File: config.mk
export PLATFORM = ihp-sg13g2
export DESIGN_NAME = dpram_fifo_ctrl
export DESIGN_NICKNAME = d
export VERILOG_FILES = /design/src/rtl/dpram_fifo_ctrl.sv
export SDC_FILE = /design/constraint.sdc
export NUM_CORES = 1
export LEC_CHECK = 0
export CAP_MARGIN = 20
export CORE_MARGIN = 20
export CORE_UTILIZATION = 35
export DETAILED_ROUTE_END_ITERATION = 12
export DONT_BUFFER_PORTS = 1
export SYNTH_ARGS = -nofsm -noshare
export SYNTH_HDL_FRONTEND = slang
export SYNTH_SLANG_ARGS = --single-unit
File: constraint.sdc
create_clock -name clk -period 1.2 [get_ports clk]
set_input_delay 0.06 -clock clk [delete_from_list [all_inputs] [get_ports clk]]
set_output_delay 0.06 -clock clk [all_outputs]
set_load 0.02 [all_outputs]
File: src/rtl/dpram_fifo_ctrl.sv
// FIFO controller over an external dual-port RAM with a 2-entry FWFT output stage; 2-cycle empty latency.
// Writes stall only when the RAM is full or during flush; reads stall on m_ready with registered m_valid/m_data.
module dpram_fifo_ctrl #(
  parameter int DW    = 8,
  parameter int DEPTH = 256,
  parameter int AW    = $clog2(DEPTH),
  parameter int LW    = $clog2(DEPTH) + 2
) (
  input  logic          clk,
  input  logic          rst_n,
  input  logic          flush,
  input  logic          s_valid,
  output logic          s_ready,
  input  logic [DW-1:0] s_data,
  output logic          m_valid,
  input  logic          m_ready,
  output logic [DW-1:0] m_data,
  output logic [LW-1:0] level,
  output logic [AW-1:0] ram_addr_a,
  output logic          ram_wr_a,
  output logic [DW-1:0] ram_din_a,
  output logic [AW-1:0] ram_addr_b,
  output logic          ram_wr_b,
  output logic [DW-1:0] ram_din_b,
  input  logic [DW-1:0] ram_qout_b
);

  localparam logic [AW:0] RAM_FULL = DEPTH[AW:0];

  logic [AW-1:0] wr_ptr;
  logic [AW-1:0] rd_ptr;
  logic [AW:0]   ram_cnt;
  logic          in_flight;
  logic          skid_vld;
  logic [DW-1:0] skid_data;
  logic          accept;
  logic          pop;
  logic          issue;
  logic [1:0]    stage_busy;

  assign s_ready = (ram_cnt < RAM_FULL) && !flush;
  assign accept  = s_valid && s_ready;
  assign pop     = m_valid && m_ready;

  // Slots already claimed in the output stage once this cycle's pop is taken out.
  assign stage_busy = {1'b0, m_valid} + {1'b0, skid_vld} + {1'b0, in_flight} - {1'b0, pop};
  assign issue      = (ram_cnt != '0) && !flush && (stage_busy < 2'd2);

  assign ram_addr_a = wr_ptr;
  assign ram_wr_a   = accept;
  assign ram_din_a  = s_data;
  assign ram_addr_b = rd_ptr;
  assign ram_wr_b   = 1'b0;
  assign ram_din_b  = '0;

  assign level = LW'(ram_cnt) + LW'(in_flight) + LW'(m_valid) + LW'(skid_vld);

  always_ff @(posedge clk or negedge rst_n) begin
    if (!rst_n) begin
      wr_ptr    <= '0;
      rd_ptr    <= '0;
      ram_cnt   <= '0;
      in_flight <= 1'b0;
      m_valid   <= 1'b0;
      m_data    <= '0;
      skid_vld  <= 1'b0;
      skid_data <= '0;
    end else if (flush) begin
      // Clearing in_flight here drops any RAM word returning next cycle.
      wr_ptr    <= '0;
      rd_ptr    <= '0;
      ram_cnt   <= '0;
      in_flight <= 1'b0;
      m_valid   <= 1'b0;
      skid_vld  <= 1'b0;
    end else begin
      if (accept) wr_ptr <= wr_ptr + 1'b1;
      if (issue)  rd_ptr <= rd_ptr + 1'b1;
      if (accept && !issue)      ram_cnt <= ram_cnt + 1'b1;
      else if (!accept && issue) ram_cnt <= ram_cnt - 1'b1;
      in_flight <= issue;

      if (pop) begin
        if (skid_vld) begin
          m_data   <= skid_data;
          skid_vld <= in_flight;
          if (in_flight) skid_data <= ram_qout_b;
        end else begin
          m_valid <= in_flight;
          if (in_flight) m_data <= ram_qout_b;
        end
      end else if (in_flight) begin
        if (!m_valid) begin
          m_valid <= 1'b1;
          m_data  <= ram_qout_b;
        end else begin
          skid_vld  <= 1'b1;
          skid_data <= ram_qout_b;
        end
      end
    end
  end

endmodule

==> run summary, run 1 <==
Status: complete, but fails checks
Failing checks: max-fanout violations, negative setup slack
Hold_sp: m_ready
Seq/Total Area, Yosys: 0.453
Initial core utilization: 0.361
Internal: 4.13 mW
DP Area: 5000 um^2
Vias/cell: 6.03
Post-Layout Cell Count: 365
Reg2reg start: ram_cnt[0]$_DFFE_PN0P_
Yosys reg bits: 44
Longest Clk Path Bufs: 2
FF-to-FF End: ram_addr_b[7]$_DFFE_PN0P_
Sequential Power Share: 0.487
Syn Area/Cell: 16.7 um^2
Worst slew pin tran: 0.231 ns
Worst Path Required: 1.14 ns
Maximum VDD drop: 10700 uV
Place WS: -0.0272 ns
Router iterations before antenna repair: 5
Skew final: 0.00695 ns
Worst reg2reg setup slack: -0.05 ns
WHS Endpoint: m_valid$_DFFE_PN0P_
Post-route ant nets: 0
Drt wl/cell: 27.6 um
Final setup violation count: 18
Cell Rows: 30
Crit Path Class: flip-flop to primary output
DIE WIDTH: 157 um
Final Hold Fails: 0
DRT Wirelength: 10.1 mm
Part of the power in combinational logic: 0.402
Max_slew headroom: 0.908
Most frequent cells in the layout: buf_1, dfrbpq_1, nor2_1
Area Overhead vs Synth: 21.1%
Pin count of the biggest net entering global routing: 45
Layout cell share with drive strength beyond 1: 0.189
Ant. Diodes: 0
Post-Syn Instances: 284
Worst min path class: input pin to flip-flop
Initial antenna violation count: 0
CP Max Fanout: 6
Max-fanout violation count: 1
Drt drc: 0
Placer Congestion: 0.519
Slew Limit Fails: 0
Grt ovf: 0
Design area: 5760 um^2
Clock Latency Late Sink: 0.23 ns
IO Count: 75
DP HPWL: 6.93 mm
Leakage: 496 nW
Tapcells: 0
Mapped cell area: 4750 um^2
Min Tclk post-route: 1.29 ns
TritonCTS buffer count: 9
Setup TNS: -0.670 ns
Worst EP arrival: 1.23 ns
P_sw: 1.84 mW
Setup crit start kind: flip-flop
Port Buf Inserts: 0
H-tree Lvls: 3
Power density cells: 1040 nW/um^2
DR vias: 2202
Fin crit share: 1.07
Max frequency: 775 MHz
Maxcap violations: 0
Synth Warn #: 1
NumNets Final: 381
RSZ-0062 raised after global routing: true
Core Footprint: 13200 um^2
Commonest non-fill, non-tap cell in the layout: buf_1
Clock-pin slew on the worst setup and hold paths: 0.05 ns
Clock power frac: 0.111
Worst R2R Path Depth: 10
Dpl cells: 315
Hold path cells: 3
Vias in the first global route: 2158
DIE AREA: 24500 um^2
Chip Height: 157 um
CTS Root Cell: buf_4
GRT Util Overall: 0.0539
Critical Path End Type: primary output
Worst Slack Setup Final: -0.0899 ns
Distinct cells, synth: 35
DRT iter0 DRCs: 99
Clk sinks: 44
First-pass GRT wire length: 14.7 mm
CTS tree: done
Sw Share: 0.308
state kept, by name, summed over array words and instances (netlist names):
signal      count
skid_data       8
ram_cnt         9
m_data          8
skid_vld        1
ram_addr_b      8
ram_addr_a      8
in_flight       1
m_valid         1
cell families after synthesis:
| kind of cell | synth area share |
|---|---|
| and+or+nand+nor | 0.208 |
| DFF | 0.453 |
| buffers and inverters | 0.0657 |
| xor gates and xnor gates | 0.101 |
| AOI/OAI and AO/OA | 0.0587 |
| muxes | 0.111 |
| other | 0.00153 |
how the worst max path moves through the flow:
stage,slack [ns],from,depth (start not counted),end
detailed placement,-0.03,ram_cnt[8]$_DFFE_PN0P_,6,ram_cnt[4]$_DFFE_PN0P_
finish,-0.09,in_flight$_DFF_PN0_,8,level[8]
global route,-0.18,in_flight$_DFF_PN0_,7,level[9]
CTS,-0.09,in_flight$_DFF_PN0_,7,level[6]
floorplan,0.02,ram_cnt[4]$_DFFE_PN0P_,8,ram_cnt[6]$_DFFE_PN0P_
global placement,-0.004,ram_cnt[8]$_DFFE_PN0P_,6,ram_cnt[4]$_DFFE_PN0P_
metal layers:
metal / vias to the layer above / track usage / routed length [um]
Metal2: 998 / 0.130 / 4970
Metal4: 0 / 0.000760 / 359
Metal3: 64 / 0.0891 / 4750
Metal1: 1140 / - / -
Metal5: - / 0 / 0
power by group through the flow:
stage / registers [mW] / clock network (mW) / logic [mW]
3_3_place_gp: 2.91 / 0 / 1.95
3_5_place_dp: 2.93 / 0 / 1.97
6_report: 2.90 / 0.665 / 2.40
2_1_floorplan: 2.91 / 0 / 1.46
5_1_grt: 2.94 / 0.741 / 2.60
4_1_cts: 2.90 / 0.684 / 2.13
per-stage QoR:
| step | util | power (mW) | hold slack, ns |
|---|---|---|---|
| after floorplan | - | 4.37 | 0.157 |
| after global placement | 0.380 | 4.87 | 0.120 |
| after detailed placement | 0.380 | 4.90 | 0.120 |
| after CTS | 0.418 | 5.72 | -0.0696 |
| after global routing | 0.437 | 6.28 | 0.0228 |
| final | 0.437 | 5.96 | 0.0347 |
worst max-delay path, cell delays in order (launching register included):
cell,delay (ns)
dfrbpq_2,0.22
a21oi_2,0.07
o21ai_1,0.10
a22oi_1,0.10
buf_8,0.11
buf_2,0.09
nor3_2,0.08
xnor2_1,0.11
buf_2,0.12
synth_stat cells, drive strengths merged:
master | n | area [um^2]
mux2 | 29 | 530
and4 | 1 | 14.5
nor3 | 12 | 123
a221oi | 1 | 14.5
a22oi | 4 | 43.4
nor4 | 7 | 109
and3 | 5 | 63.5
xnor2 | 21 | 305
nand3 | 11 | 99.8
and2 | 1 | 9.07
dfrbpq | 44 | 2160
a21o | 1 | 12.7
a21oi | 10 | 90.7
buf | 32 | 259
nor2b | 4 | 39.9
nand2 | 18 | 134
inv | 9 | 52.6
or2 | 3 | 27.2
nor2 | 33 | 240
xor2 | 12 | 174
o21ai | 13 | 118
nand2b | 3 | 27.2
or4 | 1 | 14.5
nand4 | 7 | 76.2
or3 | 1 | 12.7
tielo | 1 | 7.26
cell type report:
type	instances	area, um^2
inverter	9	54.4
multi-input combinational	198	2360
clock inverter	4	21.8
clock buffer	12	152
tie	9	65.3
sequential	44	2170
fill	793	7420
timing repair buffer	89	933
timing repair:
action,4_1_cts,5_1_grt
setup buffers,9,7
endpoints found under the setup margin,19,26
endpoints found under the hold margin,77,44
hold buffers,12,1
pin swaps,18,24
gates resized for setup,17,21
No activity file was read; power rests on OpenSTA's default activity.
==> inputs of run 2 (changes only) <==
Settings changed: RECOVER_POWER set to 100.
==> run 2 against run 1 <==
  * The run still ends with max-fanout violations, negative setup slack unresolved
  * First-iteration DRC count increased by 7.1%
  * Fmax increased by 0.12%
  * Sequential power about the same
  * Clock power about the same
  * Critical path depth unchanged
  * Combinational power decreased by 2%
  * Register-to-register slack about the same
  * Sequential cell count unchanged
  * Wire length decreased by 0.38%
  * Design area decreased by 0.98%
  * Power decreased by 0.64%
  * Critical path type unchanged
==> run summary, run 2 (synthesized netlist as in run 1, its figures left out) <==
Tapcells: 0 (unchanged)
First-pass GRT wire length: 14.7 mm (unchanged)
Longest Clk Path Bufs: 2 (unchanged)
Crit Path Class: flip-flop to primary output
Most used cell, CP: buf_2
GRT Util Overall: 0.0539 (unchanged)
Most frequent cells in the layout: buf_1, dfrbpq_1, nor2_1
Layout cell share with drive strength beyond 1: 0.181 (-0.00822)
Core Footprint: 13200 um^2 (unchanged)
TritonCTS buffer count: 9 (unchanged)
Number of flip-flops in the largest register: 9 (unchanged)
Max frequency: 776 MHz (+0.12%)
Skew final: 0.00635 ns (-0.000603 ns)
DIE WIDTH: 157 um (unchanged)
Register with the most flip-flops: ram_cnt
CTS tree: done
Grt ovf: 0 (unchanged)
DIE AREA: 24500 um^2 (unchanged)
Post-route ant nets: 0 (unchanged)
RSZ-0062 raised after global routing: true
Worst Path Required: 1.14 ns (about the same)
IO Count: 75 (unchanged)
CP max-delay cell: dfrbpq_2
Setup TNS: -0.747 ns (-0.0765 ns)
Place WS: -0.0272 ns (unchanged)
Number of fill cells: 798 (+0.63%)
Metal2 WL: 4.93 mm (-0.70%)
Pin count of the biggest net entering global routing: 45 (unchanged)
DRT iter0 DRCs: 106 (+7.1%)
NumNets Final: 381 (unchanged)
DP Area: 5000 um^2 (unchanged)
DR vias: 2221 (+0.86%)
CP Max Fanout: 6 (unchanged)
Max-fanout violation count: 1 (unchanged)
Fin crit share: 1.07 (-0.00125)
Final hold slack: 0.0353 ns (+0.000623 ns)
Slew Limit Fails: 0 (unchanged)
Clock Latency Late Sink: 0.23 ns (about the same)
Failing checks: max-fanout violations, negative setup slack
DP HPWL: 6.93 mm (unchanged)
Max_slew headroom: 0.753 (-0.155)
Vias/cell: 6.08 (+0.86%)
Tot Pwr: 5.93 mW (-0.64%)
Ant. Diodes: 0 (unchanged)
Initial core utilization: 0.361 (unchanged)
Metal3 WL: 4.73 mm (-0.51%)
Drt drc: 0 (unchanged)
Setup crit start kind: flip-flop
Status: complete, but fails checks
Power density cells: 1040 nW/um^2 (+0.34%)
Port Buf Inserts: 0 (unchanged)
Min Tclk post-route: 1.29 ns (-0.00150 ns)
Area Overhead vs Synth: 19.9%
Cell Rows: 30 (unchanged)
Placer Congestion: 0.519 (unchanged)
Worst min path class: input pin to flip-flop
Final setup violation count: 19 (+1)
CP peak stage delay: 0.22 ns (about the same)
Worst EP arrival: 1.23 ns (about the same)
Commonest non-fill, non-tap cell in the layout: buf_1
Routed wl Metal4: 382 um (+6.4%)
Leakage: 497 nW (+0.32%)
DRT Wirelength: 10.0 mm (-0.38%)
Final Hold Fails: 0 (unchanged)
Critical Path End Type: primary output
CTS Root Cell: buf_4
Chip Height: 157 um (unchanged)
Worst Slack Setup Final: -0.0884 ns (+0.00150 ns)
Maxcap violations: 0 (unchanged)
Router iterations before antenna repair: 5 (unchanged)
Initial antenna violation count: 0 (unchanged)
Design area: 5700 um^2 (-0.98%)
Drt wl/cell: 27.5 um (-0.38%)
CP cell instances: a21oi_2, o21ai_1, a22oi_1, buf_8, buf_2, nor3_2, xnor2_1, buf_2
H-tree Lvls: 3 (unchanged)
Worst slew pin tran: 0.619 ns (+0.388 ns)
Maximum VDD drop: 10700 uV (about the same)
Vias in the first global route: 2158 (unchanged)
Clk sinks: 44 (unchanged)
Clock-pin slew on the worst setup and hold paths: 0.05 ns (about the same)
==> run 2: changes by cell type in the layout (fill, tap and decap cells not counted) <==
| cell | previous run | this run |
|---|---|---|
| and3_1 | 4 | 5 |
| and3_2 | 1 | 0 |
| buf_16 | 1 | 0 |
| buf_2 | 19 | 21 |
| buf_8 | 6 | 5 |
| dfrbpq_1 | 38 | 39 |
| dfrbpq_2 | 6 | 5 |
| nor2b_1 | 2 | 3 |
| nor2b_2 | 2 | 1 |
==> run 2: area by class of cell <==
type | count | area (um^2) | area share
Clock buffer | 12 | 152 | 0.0267
Inverter | 9 | 54.4 | 0.00955
Tie cell | 9 | 65.3 | 0.0115
Sequential cell | 44 | 2160 | 0.380
Clock inverter | 4 | 21.8 | 0.00382
Multi-Input combinational cell | 198 | 2360 | 0.414
Timing Repair Buffer | 89 | 882 | 0.155
==> run 2: per-layer routing <==
layer   global-route usage  share of wire  vias to the layer above
Metal1                   -              -                     1141
Metal2               0.130           0.49                     1019
Metal3              0.0891           0.47                       61
Metal4            0.000760          0.038                        0
Metal5                   0              0                        -
==> run 2: worst paths after layout <==
path	slack (ns)	startpoint	cells after the start	endpoint
max in group asynchronous	0.59	rst_n	1	m_data[7]$_DFFE_PN0P_
max	-0.09	in_flight$_DFF_PN0_	8	level[8]
min	0.04	m_ready	3	m_valid$_DFFE_PN0P_
min in group asynchronous	0.56	rst_n	1	ram_cnt[3]$_DFFE_PN0P_
min reg2reg	0.32	skid_data[4]$_DFFE_PN0P_	1	skid_data[4]$_DFFE_PN0P_
max reg2reg	-0.05	ram_cnt[0]$_DFFE_PN0P_	8	ram_cnt[6]$_DFFE_PN0P_
==> run 2: where the power goes <==
group	internal (mW)	total, mW	switching, mW
Combinational	1.17	2.36	1.20
Clock	0.314	0.664	0.349
Sequential	2.61	2.90	0.285
==> run 2: through the flow <==
| step | utilization | instances |
|---|---|---|
| 6_report | 0.433 | 365 |
| 5_1_grt | 0.433 | 365 |
| 4_1_cts | 0.418 | 352 |
| 3_5_place_dp | 0.380 | 315 |
| 3_3_place_gp | 0.380 | 315 |
| 2_1_floorplan | - | 292 |
==> run 2: timing repair <==
action / CTS / global route
pin swaps: 18 / 24
setup buffers: 9 / 7
hold buffers: 12 / 1
endpoints found under the setup margin: 19 / 26
endpoints found under the hold margin: 77 / 44
resized for setup: 17 / 21
==> run 2: critical path, delay by kind of cell (launching register included) <==
kind / cells / cell delay, ns
buffers and inverters: 3 / 0.32
XOR/XNOR: 1 / 0.11
AND/OR/NAND/NOR: 1 / 0.08
AO/OA/AOI/OAI: 3 / 0.27
flip-flops: 1 / 0.22
==> inputs of run 3 (changes only) <==
Settings changed: ABC_AREA set to 1, CAP_MARGIN 20 to 15.
==> run 3 against run 2 <==
  * The flow finishes with violations (negative setup slack)
  * Die area fell by 2.1%
  * Fmax fell by 19%
  * Clock power fell by 0.6%
  * Via count increased by 7.7%
  * Sequential cell count stayed put
  * Sequential power is 4% lower
  * Global-route usage grew 0.081 points
  * Power decreased by 8.9%
  * Combinational power fell by 17%
  * Final cell count up 24%
  * Wire length shrank 4.3%
  * Critical path type unchanged
  * Largest cell class is now sequential cells
  * Highest routed layer unchanged
==> run summary, run 3 <==
Status: complete, but fails checks
Failing checks: negative setup slack
Longest Clk Path Bufs: 2 (unchanged)
Worst EP arrival: 1.53 ns (+0.30 ns)
Max frequency: 631 MHz (-19%)
Setup crit start kind: flip-flop
CTS tree: done
CP peak stage delay: 0.20 ns (-0.02 ns)
Hold_sp: flush
Area Overhead vs Synth: 25.3%
Worst Path Required: 1.14 ns (about the same)
CP Max Fanout: 2 (-4)
Power density cells: 932 nW/um^2 (-10%)
Slew Limit Fails: 0 (unchanged)
CP cell instances: xor2_1, nand2_1, o21ai_1, xnor2_1, nand2_2, a21oi_2, nand2_2, nor2_2, nand2_2, nor2_2, nand2_2, xnor2_1, buf_2
Cell Rows: 29 (-3.3%)
Clock Latency Late Sink: 0.24 ns (about the same)
WHS Endpoint: ram_addr_b[7]$_DFFE_PN0P_
Number of flip-flops in the largest register: 9 (unchanged)
IO Count: 75 (unchanged)
Tapcells: 0 (unchanged)
Skew final: 0.00947 ns (+0.00312 ns)
Worst slew pin tran: 0.246 ns (-0.373 ns)
Seq/Total Area, Yosys: 0.467 (+0.0133)
First-pass GRT wire length: 14.7 mm (about the same)
CP max-delay cell: dfrbpq_2
DIE AREA: 24000 um^2 (-2.1%)
Hold path cells: 3 (unchanged)
DP Area: 5230 um^2 (+4.6%)
Mapped cell area: 4620 um^2 (-2.9%)
Ant. Diodes: 0 (unchanged)
Post-Syn Instances: 326 (+15%)
Crit Path Class: flip-flop to primary output
Clock-pin slew on the worst setup and hold paths: 0.05 ns (about the same)
Synth Warn #: 1 (unchanged)
Layout cell share with drive strength beyond 1: 0.211 (+0.0306)
Most frequent cells in the layout: buf_1, nor2_1, nand2_1, dfrbpq_1, buf_2
Post-route ant nets: 0 (unchanged)
Worst Slack Setup Final: -0.386 ns (-0.297 ns)
Kind of cell adding the most delay to the critical path: simple AND/OR/NAND/NOR gates
Maximum VDD drop: 14300 uV (+34%)
Reg2reg start: m_valid$_DFFE_PN0P_
Critical Path Stages: 13 (+5)
Post-synth top flop: dfrbpq_1
Final setup violation count: 31 (+12)
Distinct cells, synth: 25 (-29%)
DRT Wirelength: 9.61 mm (-4.3%)
Vias/cell: 5.27 (-13%)
Commonest cells in the netlist: dfrbpq_1, nor2_1, nand2_1
GRT Util Overall: 0.0547 (+0.000811)
Initial core utilization: 0.369 (+0.00785)
Syn Area/Cell: 14.2 um^2 (-15%)
H-tree Lvls: 3 (unchanged)
Buf/Inv on CP: 1 (-2)
Final Hold Fails: 0 (unchanged)
Yosys reg bits: 44 (unchanged)
DP HPWL: 7.05 mm (+1.8%)
Dominant cell type by area after synthesis: dfrbpq_1
CTS Root Cell: buf_4
Share of the synthesized area in the top cell type: 0.467 (+0.0133)
NumNets Final: 471 (+24%)
Chip Height: 155 um (-1.1%)
DIE WIDTH: 155 um (-1.1%)
Ranking of synthesized cells by area: dfrbpq_1, nor2_1, nand2_1
Grt ovf: 0 (unchanged)
Initial antenna violation count: 0 (unchanged)
Leakage: 445 nW (-11%)
Placer Congestion: 0.509 (-1.9%)
Vias in the first global route: 2367 (+9.7%)
Core Footprint: 12500 um^2 (-4.9%)
Commonest non-fill, non-tap cell in the layout: buf_1
Drt wl/cell: 21.2 um (-23%)
Drt drc: 0 (unchanged)
FF-to-FF End: ram_cnt[8]$_DFFE_PN0P_
Max_slew headroom: 0.902 (+0.149)
Maxcap violations: 0 (unchanged)
Min Tclk post-route: 1.59 ns (+0.297 ns)
Core Util, Final: 0.462 (+0.0294)
Final hold slack: 0.0220 ns (-0.0134 ns)
Design area: 5790 um^2 (+1.5%)
Most used cell, CP: nand2_2
Clk sinks: 44 (unchanged)
Worst min path class: input pin to flip-flop
DRT iter0 DRCs: 71 (-33%)
Fin crit share: 1.32 (+0.248)
Worst reg2reg setup slack: -0.32 ns (-0.27 ns)
Port Buf Inserts: 0 (unchanged)
Router iterations before antenna repair: 4 (-1)
Register with the most flip-flops: ram_cnt
Worst R2R Path Depth: 15 (+7)
Critical Path End Type: primary output
RSZ-0062 raised after global routing: true
Max-fanout violation count: 0 (-1)
DR vias: 2392 (+7.7%)
TritonCTS buffer count: 9 (unchanged)
Pin count of the biggest net entering global routing: 45 (unchanged)
-- run 3: cell types whose count changed in the layout (fill, tap and decap cells not counted), moves of 7 or more --
cell     previous run  this run
nor3_1              6        13
nand2_2             2        20
o21ai_1            13        22
mux2_1             27         0
buf_2              21        32
nand2_1            16        37
inv_1              10        30
xnor2_1            21        13
buf_1              53        88
nor2_1             30        42
xor2_1             12         4
a21oi_1             7        25
-- run 3: worst register-to-register path: stages (launching register included) --
cell and delay [ns]:
dfrbpq_2 0.20, buf_1 0.08, buf_2 0.09, nand2b_1 0.07, nor2_1 0.08, nor2b_2 0.05, nand2_2 0.05, nand2_2 0.13
xnor2_1 0.16, nor2_2 0.08, nand3_1 0.09, nand2b_2 0.12, nand2_1 0.04, xor2_1 0.10, nand2_1 0.05, nand2_1 0.03
-- run 3: stage by stage --
stage	total power, mW	cells	setup TNS (ns)	setup WS, ns
4_1_cts	5.43	445	-19.42	-0.403
5_1_grt	5.73	454	-10.54	-0.548
6_report	5.40	454	-5.63	-0.386
3_5_place_dp	4.61	406	-2.09	-0.186
3_3_place_gp	4.57	406	-1.63	-0.158
2_1_floorplan	3.98	334	-0.955	-0.180
-- run 3: worst max path at each step --
stage / startpoint / endpoint
floorplan: m_valid$_DFFE_PN0P_ / level[8]
global placement: ram_cnt[8]$_DFFE_PN0P_ / ram_cnt[8]$_DFFE_PN0P_
detailed placement: ram_cnt[8]$_DFFE_PN0P_ / ram_cnt[8]$_DFFE_PN0P_
CTS: m_valid$_DFFE_PN0P_ / level[8]
global route: m_valid$_DFFE_PN0P_ / level[8]
finish: m_valid$_DFFE_PN0P_ / level[8]
-- run 3: what timing repair did --
action	in CTS	in global routing
hold endpoints to repair	69	1
endpoints found under the setup margin	22	43
gates cloned	0	0
hold buffers	10	1
pin swaps	10	8
resized for setup	20	10
setup buffers	15	6
-- run 3: area by class of cell --
| type | instances | area (um^2) |
|---|---|---|
| Fill cell | 797 | 6740 |
| Sequential cell | 44 | 2170 |
| Multi-Input combinational cell | 220 | 2050 |
| Timing Repair Buffer | 130 | 1120 |
| Inverter | 36 | 221 |
| Clock buffer | 11 | 145 |
| Tie cell | 9 | 65.3 |
| Clock inverter | 4 | 21.8 |
-- run 3: cells by family (layout without fill, tap and decap cells) --
| logic type | Yosys count | count (layout) | share of synthesized area |
|---|---|---|---|
| AOI/OAI and AO/OA | 51 | 51 | 0.104 |
| xor gates and xnor gates | 17 | 17 | 0.0534 |
| buffers and inverters | 61 | 181 | 0.0955 |
| DFF | 44 | 44 | 0.467 |
| other | 1 | 9 | 0.00157 |
| and+or+nand+nor | 152 | 152 | 0.279 |
-- run 3: per-layer routing --
metal   track usage  routed length [um]
Metal2        0.134                5220
Metal3       0.0902                4300
Metal4            0                  79
Metal5            0                   0
-- run 3: report_power, final --
| part | switching (mW) | internal, mW |
|---|---|---|
| clock network | 0.355 | 0.305 |
| registers | 0.228 | 2.55 |
| logic | 1.10 | 0.862 |
| total | 1.68 | 3.72 |
